`src/rtl/ddr_wr_pkg.sv`:
```
// ddr_wr_pkg: shared states, counter width and burst helpers for the DDR write DQS generator
package ddr_wr_pkg;
  typedef enum logic [2:0] {IDLE, WLAT, PRE, DATA, POST} state_t;
  localparam int CNT_W = 5;
  localparam int BL_SHORT = 4;
  localparam int BL_LONG = 8;
  function automatic int data_cycles(input int bl);
    return bl / 2;
  endfunction
endpackage

```
`src/rtl/ddr_wr_phase_cnt.sv`:
```
// ddr_wr_phase_cnt: loadable down-counter timing each burst phase, terminal flag at count 1
module ddr_wr_phase_cnt
  import ddr_wr_pkg::*;
(
  input  logic             clk,
  input  logic             rst,
  input  logic             load,
  input  logic [CNT_W-1:0] load_val,
  output logic [CNT_W-1:0] cnt_d,
  output logic             tc
);
  logic [CNT_W-1:0] cnt;
  assign cnt_d = load ? load_val : cnt - 1'b1;
  assign tc = cnt == CNT_W'(1);
  always_ff @(posedge clk) cnt <= rst ? '0 : cnt_d;
endmodule

```
`src/rtl/ddr_wr_dqs_gen.sv`:
```
// ddr_wr_dqs_gen: sequences one DDR write burst (latency, preamble, data, postamble) per accepted request
module ddr_wr_dqs_gen
  import ddr_wr_pkg::*;
#(
  parameter int DQ_WIDTH = 8,
  parameter int DM_WIDTH = 1,
  parameter int WL       = 5,
  parameter int BL       = 8,
  parameter int PRE_CYC  = 1,
  parameter int POST_CYC = 1
) (
  input  logic                  SCLK,
  input  logic                  RST,
  input  logic                  WRITE,
  output logic                  READY,
  output logic                  DATA_REQ,
  input  logic [2*DQ_WIDTH-1:0] DIN,
  input  logic [2*DM_WIDTH-1:0] DMIN,
  output logic [DQ_WIDTH-1:0]   DQ_R,
  output logic [DQ_WIDTH-1:0]   DQ_F,
  output logic [DM_WIDTH-1:0]   DM_R,
  output logic [DM_WIDTH-1:0]   DM_F,
  output logic                  DQS_R,
  output logic                  DQS_F,
  output logic                  DQS_OE,
  output logic                  DQ_OE,
  output logic                  DONE,
  output logic                  ERR
);
  if (WL <= PRE_CYC || WL > 31 || (BL != BL_SHORT && BL != BL_LONG) ||
      PRE_CYC < 1 || PRE_CYC > 2 || POST_CYC < 1 || POST_CYC > 2) begin : g_bad_params
    $error("ddr_wr_dqs_gen: illegal WL/BL/PRE_CYC/POST_CYC combination");
  end
  localparam logic [CNT_W-1:0] WLAT_LEN = CNT_W'(WL - PRE_CYC - 1);
  localparam logic [CNT_W-1:0] PRE_LEN  = CNT_W'(PRE_CYC);
  localparam logic [CNT_W-1:0] DATA_LEN = CNT_W'(data_cycles(BL));
  localparam logic [CNT_W-1:0] POST_LEN = CNT_W'(POST_CYC);
  localparam logic [CNT_W-1:0] ONE      = CNT_W'(1);
  state_t           state, state_n;
  logic             load, tc;
  logic [CNT_W-1:0] load_val, cnt_d;
  ddr_wr_phase_cnt u_cnt (
    .clk(SCLK), .rst(RST), .load(load), .load_val(load_val), .cnt_d(cnt_d), .tc(tc)
  );
  always_comb begin
    state_n = state;
    load_val = '0;
    unique case (state)
      IDLE: if (WRITE) begin
        state_n = (WLAT_LEN != '0) ? WLAT : PRE;
        load_val = (WLAT_LEN != '0) ? WLAT_LEN : PRE_LEN;
      end
      WLAT: if (tc) begin
        state_n = PRE;
        load_val = PRE_LEN;
      end
      PRE: if (tc) begin
        state_n = DATA;
        load_val = DATA_LEN;
      end
      DATA: if (tc) begin
        state_n = POST;
        load_val = POST_LEN;
      end
      POST: if (tc) state_n = IDLE;
      default: state_n = IDLE;
    endcase
    load = (state_n != state) || (state_n == IDLE);
  end
  // Outputs are decoded from the next state so they are registered yet aligned to it
  always_ff @(posedge SCLK) begin
    if (RST) begin
      state    <= IDLE;
      READY    <= 1'b1;
      DATA_REQ <= 1'b0;
      DQS_R    <= 1'b0;
      DQS_OE   <= 1'b0;
      DQ_OE    <= 1'b0;
      DONE     <= 1'b0;
      ERR      <= 1'b0;
      DQ_R     <= '0;
      DQ_F     <= '0;
      DM_R     <= '0;
      DM_F     <= '0;
    end else begin
      state    <= state_n;
      READY    <= state_n == IDLE;
      DATA_REQ <= (state_n == PRE && cnt_d == ONE) || (state_n == DATA && cnt_d != ONE);
      DQS_R    <= state_n == DATA;
      DQS_OE   <= state_n inside {PRE, DATA, POST};
      DQ_OE    <= state_n == DATA;
      DONE     <= state_n == POST && cnt_d == ONE;
      ERR      <= WRITE && !READY;
      if (DATA_REQ) begin
        DQ_R <= DIN[DQ_WIDTH-1:0];
        DQ_F <= DIN[2*DQ_WIDTH-1:DQ_WIDTH];
        DM_R <= DMIN[DM_WIDTH-1:0];
        DM_F <= DMIN[2*DM_WIDTH-1:DM_WIDTH];
      end
    end
  end
  assign DQS_F = 1'b0;
endmodule

```
`config.mk`:
```
export PLATFORM = ihp-sg13g2
export DESIGN_NAME = ddr_wr_dqs_gen
export DESIGN_NICKNAME = d
export VERILOG_FILES = /design/src/rtl/ddr_wr_pkg.sv /design/src/rtl/ddr_wr_phase_cnt.sv /design/src/rtl/ddr_wr_dqs_gen.sv
export SDC_FILE = /design/constraint.sdc
export NUM_CORES = 1
export LEC_CHECK = 0
export BUFFER_PORTS_ARGS = -buffer_cell sg13g2_buf_2
export CORE_MARGIN = 20
export CORE_UTILIZATION = 55
export CTS_CLUSTER_SIZE = 5
export DETAILED_ROUTE_END_ITERATION = 16
export HOLD_SLACK_MARGIN = 0.12
export PLACE_DENSITY = 0.9
export REMOVE_ABC_BUFFERS = 1
export SKIP_CTS_REPAIR_TIMING = 1
export SYNTH_ARGS = -nofsm -noshare
export SYNTH_HDL_FRONTEND = slang
export SYNTH_SLANG_ARGS = --single-unit
```
`constraint.sdc`:
```
create_clock -name SCLK -period 2.1 [get_ports SCLK]
set_clock_uncertainty 0.05 [all_clocks]
set_input_delay 0.21 -clock SCLK [delete_from_list [all_inputs] [get_ports SCLK]]
set_output_delay 0.21 -clock SCLK [all_outputs]
set_load 0.1 [all_outputs]
```
==> results of run 1 <==
==> cell type report <==
cell class                 instances  area [sq um]  area share (%)
sequential                        32          1570            43.4
multi-input combinational        114          1070            29.7
timing repair buffer              61           561            15.5
tie                               33           240            6.64
clock buffer                       9           131            3.62
inverter                           7          38.1            1.06
==> report_power, final <==
| group | switching (uW) | internal [uW] |
|---|---|---|
| clock | 130 | 156 |
| sequential | 12.9 | 859 |
| combinational | 128 | 69.1 |
| total | 271 | 1080 |
==> worst max path at each step <==
stage	slack, ns	endpoint	cells past startpoint	start
3_5_place_dp	0.89	DATA_REQ$_SDFF_PP0_	5	u_cnt.cnt[3]$_SDFF_PP0_
3_3_place_gp	0.92	DATA_REQ$_SDFF_PP0_	6	u_cnt.cnt[0]$_SDFF_PP0_
6_report	0.86	DATA_REQ$_SDFF_PP0_	6	u_cnt.cnt[0]$_SDFF_PP0_
4_1_cts	0.88	DATA_REQ$_SDFF_PP0_	5	u_cnt.cnt[3]$_SDFF_PP0_
2_1_floorplan	0.98	DQ_F[0]$_SDFFE_PP0P_	2	DATA_REQ$_SDFF_PP0_
5_1_grt	0.78	DATA_REQ$_SDFF_PP0_	5	u_cnt.cnt[3]$_SDFF_PP0_
==> through the flow <==
stage	hold slack (ns)	power, uW
2_1_floorplan	0.213	1020
3_3_place_gp	0.195	1070
3_5_place_dp	0.200	1070
4_1_cts	0.116	1360
5_1_grt	0.122	1410
6_report	0.125	1360
==> worst max-delay path, delay by kind of cell (launching register included) <==
family	cells	cell delay [ns]
AO/OA/AOI/OAI	2	0.23
AND/OR/NAND/NOR	1	0.15
XOR/XNOR	1	0.14
flip-flops	1	0.20
buffers and inverters	1	0.16
multiplexers	1	0.19
==> sequential cells by signal (all words and copies together), names as in the netlist <==
signal / flops
DATA_REQ: 1
DM_F: 1
DM_R: 1
DONE: 1
DQS_OE: 1
DQ_F: 8
DQ_OE: 1
DQ_R: 8
ERR: 1
READY: 1
state: 3
u_cnt.cnt: 5
==> Yosys cell counts (2+ instances only) <==
| cell type | count | area share [%] |
|---|---|---|
| sg13g2_dfrbpq_1 | 32 | 56 |
| sg13g2_nand2_1 | 24 | 6.2 |
| sg13g2_a21oi_1 | 21 | 6.8 |
| sg13g2_nand2b_1 | 19 | 6.1 |
| sg13g2_buf_1 | 9 | 2.3 |
| sg13g2_nor2_1 | 9 | 2.3 |
| sg13g2_inv_1 | 7 | 1.4 |
| sg13g2_nor2b_1 | 5 | 1.6 |
| sg13g2_nor3_1 | 5 | 1.6 |
| sg13g2_o21ai_1 | 5 | 1.6 |
| sg13g2_nand3_1 | 4 | 1.3 |
| sg13g2_buf_4 | 3 | 1.5 |
| sg13g2_a221oi_1 | 2 | 1.0 |
| sg13g2_a22oi_1 | 2 | 0.77 |
| sg13g2_and3_1 | 2 | 0.90 |
| sg13g2_mux2_1 | 2 | 1.3 |
| sg13g2_nor4_1 | 2 | 0.77 |
| sg13g2_xnor2_1 | 2 | 1.0 |
==> routing by layer <==
layer	share of wire, %	vias to the layer above	global-route usage [%]
Metal1	-	722	-
Metal2	54	576	14.5
Metal3	45	23	9.57
Metal4	1.5	0	0
Metal5	0	-	0
==> kinds of logic after synthesis <==
family	count (synthesis)	share of synthesized area, %
compound gates	31	10.6
xor+xnor	3	1.55
buf+inv	20	5.55
flops	32	55.8
mux	3	2.00
other cells	2	0.516
simple gates	77	24.0
==> metrics, run 1 <==
result of the run finished, final reports clean; clock transition at the registers of the reported paths 0.04 ns; Hold Crit Class input port to flip-flop; chip height between 100 and 150 microns; die area around 12000 sq um; instance count after placement with tap cells included 243; source-to-sink clock delay at the later pin of the worst-skew pair between 0.2 and 0.25 ns; area of placed instances 3410 sq um; number of clock buffers inserted by TritonCTS 9; Routed WL 5.09 mm; leakage power of the design 0.0976 uW; top library cells by usage in the layout, fill and taps aside 45 x sg13g2_buf_2, 32 x sg13g2_dfrbpq_1, 32 x sg13g2_tiehi; type of element launching the critical path flip-flop; source of the worst hold timing path DMIN[1]; setup violation total in the final timing report 0; critical path capture point type flip-flop; placed wire-length estimate 4.03 mm; highest achievable clock rate 808 MHz; root cell of the clock tree sg13g2_buf_4; total number of nets in the final design about 280; initial core utilization 58.1%; most frequent standard cell in the layout excluding fill and tap cells sg13g2_buf_2; synth-to-layout area growth 28.4%; instance count along the most critical hold path 3; top fanout value on the critical path 7; distinct cell type count of the synthesized netlist 31; average footprint of a synthesized cell 16.7 sq um; end-of-flow core utilization 74.7%; drc violations 0; number of max-fanout violations in the final report 0; final critical-path share of the clock period 58.9%; clock tree from TritonCTS built; Longest Clk Path Bufs 2; Layout Cell Area excl Fill 3610 sq um; Core Area 4830 sq um; detailed-route vias per instance 5.16; final sum of negative setup slack 0 ns; classification of the worst setup path flip-flop to flip-flop; maximum number of pins on one net before global-route repair 9; routed wl Metal4 75 microns; inserted tap cell count 0; Synth warnings 1; summed instance area of the synthesized netlist 2810 sq um; DRC marker count from the first detailed-route iteration 72; final weighted congestion in routability-driven placement 0.522; Worst slew margin about nine tenths; unrepaired setup endpoints after global routing no; actual slew at the worst max-slew pin 0.244 ns; count of TritonRoute iterations in the first routing pass 4; global-route usage over all layers 5.85%; Worst EP arrival between 1 and 1.5 ns; fillers 215; number of pins with negative max-slew slack in the final report 0; worst supply voltage drop on vdd 2.06 mV; minimum clock period 1.24 ns; vias around 1300; vias in the first global route 1328; number of violations of the max-capacitance limit 0; sequential share of the synthesized area 55.8%; I/O Buffers between 40 and 50; overall overflow remaining after global route 0; H-Tree Level Count 3; data required time of the worst path 2.14 ns; number of cells in the finished layout apart from fillers 256; wire length of the first global-routing pass 7.99 mm; site row count 18; chain of cells forming the critical path buf_1, xnor2_1, a21oi_1, a221oi_1, nor3_1, mux2_1; DR WL/cell around 20 microns; reg2reg start u_cnt.cnt[0]$_SDFF_PP0_; Clock Sinks 32; fraction of layout cells with a size suffix above 1 22.7%; antenna violation net count after detailed routing 0; number of top-level pins 47; die boundary width between 100 and 150 microns; largest stage delay on the critical path 0.20 ns; slowest cell on the critical path sg13g2_dfrbpq_1; worst flop-to-flop path endpoint DATA_REQ$_SDFF_PP0_; wire length on Metal2 about 2.7 mm; cells after synthesis 168; antenna violations before repair 0; end point of the most critical hold path DM_F$_SDFFE_PP0P_; dominant register cell in the synthesized netlist sg13g2_dfrbpq_1; Diodes inserted 0; pre-CTS WS 0.889 ns; Register-to-Register Setup Slack ~0.86 ns; number of cells traversed by the worst register-to-register path 6; post-route setup slack ~0.86 ns; length of routed Metal3 wiring 2.29 mm; power density over cell area 376 nW/um^2; final count of hold timing violations 0; #FFs+latches synth 32
No activity file was read; power rests on OpenSTA's default activity.
==> inputs of run 2 (changes only) <==
--- a/config.mk
+++ b/config.mk
@@ -7,11 +7,11 @@
 export LEC_CHECK = 0
 export BUFFER_PORTS_ARGS = -buffer_cell sg13g2_buf_2
 export CORE_MARGIN = 20
-export CORE_UTILIZATION = 55
+export CORE_UTILIZATION = 52
 export CTS_CLUSTER_SIZE = 5
 export DETAILED_ROUTE_END_ITERATION = 16
 export HOLD_SLACK_MARGIN = 0.12
-export PLACE_DENSITY = 0.9
+export PLACE_DENSITY = 0.86
 export REMOVE_ABC_BUFFERS = 1
 export SKIP_CTS_REPAIR_TIMING = 1
 export SYNTH_ARGS = -nofsm -noshare
==> constraint.sdc (replaced) <==
create_clock -name SCLK -period 1.19 [get_ports SCLK]
set_clock_uncertainty 0.05 [all_clocks]
set_input_delay 0.119 -clock SCLK [delete_from_list [all_inputs] [get_ports SCLK]]
set_output_delay 0.119 -clock SCLK [all_outputs]
set_load 0.1 [all_outputs]
==> run 2 against run 1 <==
Clock power rose by 80%; sequential cell count unchanged; setup slack got worse by 0.83 ns; die area increased by 3.7%; combinational power up 100%; wire length up 19%; count of clock-buffer cells in the layout stayed put; hold slack gained 0.045 ns; final cell count increased by 8.6%; fmax is 7.0% higher; critical path depth up 1; register-to-register slack worse by 0.83 ns.
==> metrics, run 2 (same netlist as run 1, synthesis figures left out) <==
result of the run finished, final reports clean (unchanged); most frequent standard cell in the layout excluding fill and tap cells sg13g2_buf_2 (unchanged); number of pins with negative max-slew slack in the final report 0 (unchanged); initial core utilization 56.6% (was 58.1%); worst path bufs/invs 2 (was 1); top cell family by delay on the critical path simple AND/OR/NAND/NOR gates (was compound AO/OA/AOI/OAI gates); GR peak layer Metal2 (unchanged); number of cells traversed by the worst register-to-register path 7 (was 6); detailed-route vias per instance 5.30 (was 5.16); number of violations of the max-capacitance limit 0 (unchanged); H-Tree Level Count 3 (unchanged); Metal3 demand-to-capacity share in global routing 8.72% (was 9.57%); data required time of the worst path 1.24 ns (was 2.14 ns); Worst slew margin 90.9% (was 90.3%); classification of the worst setup path flip-flop to flip-flop (unchanged); inserted tap cell count 0 (unchanged); Worst EP arrival 1.20 ns (was 1.28 ns); vias 1474 (was 1321); I/O Buffers 45 (unchanged); vias in the first global route 1303 (was 1328); top library cells by usage in the layout, fill and taps aside 46 x sg13g2_buf_2, 32 x sg13g2_tiehi, 29 x sg13g2_dfrbpq_1 (was 45 x sg13g2_buf_2, 32 x sg13g2_dfrbpq_1, 32 x sg13g2_tiehi); top fanout value on the critical path 3 (was 7); instance count after placement with tap cells included 248 (was 243); wire length of the first global-routing pass 7.98 mm (was 7.99 mm); die area 12900 sq um (was 12400 sq um); Routed WL 6.06 mm (was 5.09 mm); fraction of layout cells with a size suffix above 1 22.7% (about the same); global-route usage over all layers 5.77% (was 5.85%); instance count along the most critical hold path 4 (was 3); end-of-flow core utilization 79.1% (was 74.7%); end point of the most critical hold path READY$_SDFF_PP1_ (was DM_F$_SDFFE_PP0P_); clock transition at the registers of the reported paths 0.04 ns (about the same); number of cells in the finished layout apart from fillers 278 (was 256); pre-CTS WS 0.0198 ns (was 0.889 ns); critical path capture point type flip-flop (unchanged); leading registers by flop count DQ_F (8), DQ_R (8), u_cnt.cnt (5) (unchanged); die boundary width 114 microns (was 111 microns); root cell of the clock tree sg13g2_buf_4 (unchanged); final weighted congestion in routability-driven placement 0.471 (was 0.522); source of the worst hold timing path WRITE (was DMIN[1]); unrepaired setup endpoints after global routing yes (was no); number of max-fanout violations in the final report 0 (unchanged); setup violation total in the final timing report 0 (unchanged); DR WL/cell 21.8 microns (was 19.9 microns); number of clock buffers inserted by TritonCTS 9 (unchanged); antenna violations before repair 0 (unchanged); site row count 18 (unchanged); Clock Sinks 32 (unchanged); synth-to-layout area growth 39.6% (was 28.4%); antenna violation net count after detailed routing 0 (unchanged); highest achievable clock rate 864 MHz (was 808 MHz); Core Area 4960 sq um (was 4830 sq um); clock tree from TritonCTS built (unchanged); chip height 114 microns (was 111 microns); actual slew at the worst max-slew pin 0.227 ns (was 0.244 ns); slowest cell on the critical path sg13g2_dfrbpq_2 (was sg13g2_dfrbpq_1); library cell appearing most often on the critical path sg13g2_buf_1; drc violations 0 (unchanged); DRC marker count from the first detailed-route iteration 87 (was 72); reg2reg start u_cnt.cnt[2]$_SDFF_PP0_ (was u_cnt.cnt[0]$_SDFF_PP0_); total number of nets in the final design 301 (was 279); total power draw 2460 uW (was 1360 uW); final critical-path share of the clock period 97.2% (was 58.9%); final count of hold timing violations 0 (unchanged); maximum number of pins on one net before global-route repair 9 (unchanged); count of TritonRoute iterations in the first routing pass 4 (unchanged); power density over cell area 626 nW/um^2 (was 376 nW/um^2); Longest Clk Path Bufs 2 (unchanged); leakage power of the design 0.0928 uW (was 0.0976 uW); worst supply voltage drop on vdd 6.60 mV (was 2.06 mV); Hold Crit Class input port to flip-flop (unchanged); Metal2 track utilization from global routing 15.2% (was 14.5%); worst flop-to-flop path endpoint DATA_REQ$_SDFF_PP0_ (unchanged); number of top-level pins 47 (unchanged); Register-to-Register Setup Slack 0.03 ns (was 0.86 ns); type of element launching the critical path flip-flop (unchanged); overall overflow remaining after global route 0 (unchanged); placed wire-length estimate 4.10 mm (was 4.03 mm); largest stage delay on the critical path 0.19 ns (was 0.20 ns); post-route setup slack 0.0331 ns (was 0.863 ns); Diodes inserted 0 (unchanged); minimum clock period 1.16 ns (was 1.24 ns); chain of cells forming the critical path nor4_2, buf_1, nand3_1, a221oi_1, buf_1, nor2_1, mux2_1 (was buf_1, xnor2_1, a21oi_1, a221oi_1, nor3_1, mux2_1); Metal4 GRT Util 0% (unchanged); source-to-sink clock delay at the later pin of the worst-skew pair 0.21 ns (about the same)
==> run 2: worst max-delay path by stage <==
| stage | slack [ns] | startpoint | to | cells after the start |
|---|---|---|---|---|
| after floorplan | 0.07 | DATA_REQ$_SDFF_PP0_ | DQ_F[0]$_SDFFE_PP0P_ | 2 |
| after CTS | 0.008 | u_cnt.cnt[2]$_SDFF_PP0_ | DATA_REQ$_SDFF_PP0_ | 6 |
| final | 0.03 | u_cnt.cnt[2]$_SDFF_PP0_ | DATA_REQ$_SDFF_PP0_ | 7 |
| after global placement | 0.09 | u_cnt.cnt[2]$_SDFF_PP0_ | DONE$_SDFF_PP0_ | 5 |
| after detailed placement | 0.02 | u_cnt.cnt[2]$_SDFF_PP0_ | DATA_REQ$_SDFF_PP0_ | 6 |
| after global routing | -0.08 | u_cnt.cnt[2]$_SDFF_PP0_ | DATA_REQ$_SDFF_PP0_ | 7 |
==> run 2: cell type report <==
type                            count  area, sq um
Sequential cell                    32         1570
Multi-Input combinational cell    114         1080
Fill cell                         199         1040
Timing Repair Buffer               83          867
Tie cell                           33          240
Clock buffer                        9          131
Inverter                            7         38.1
==> run 2: where the power goes <==
part,switching (uW),internal (uW)
logic,239,162
clock network,238,276
registers,25.0,1520
==> run 2: stage by stage <==
step | TNS [ns] | area, sq um | hold slack [ns]
2_1_floorplan | 0 | 2920 | 0.122
3_3_place_gp | 0 | 3450 | 0.196
3_5_place_dp | 0 | 3450 | 0.195
4_1_cts | 0 | 3580 | 0.0180
5_1_grt | -0.132 | 3920 | 0.171
6_report | 0 | 3920 | 0.170
==> run 2: metal layers <==
metal / vias to the layer above / routed length (microns)
Metal1: 770 / -
Metal2: 662 / 3290
Metal3: 40 / 2470
Metal4: 2 / 277
Metal5: - / 24
==> run 2: worst min-delay path, delay by kind of cell <==
family                 cells  cell delay [ns]
AOI/OAI and AO/OA          1             0.09
buffers and inverters      1             0.08
and+or+nand+nor            2             0.11
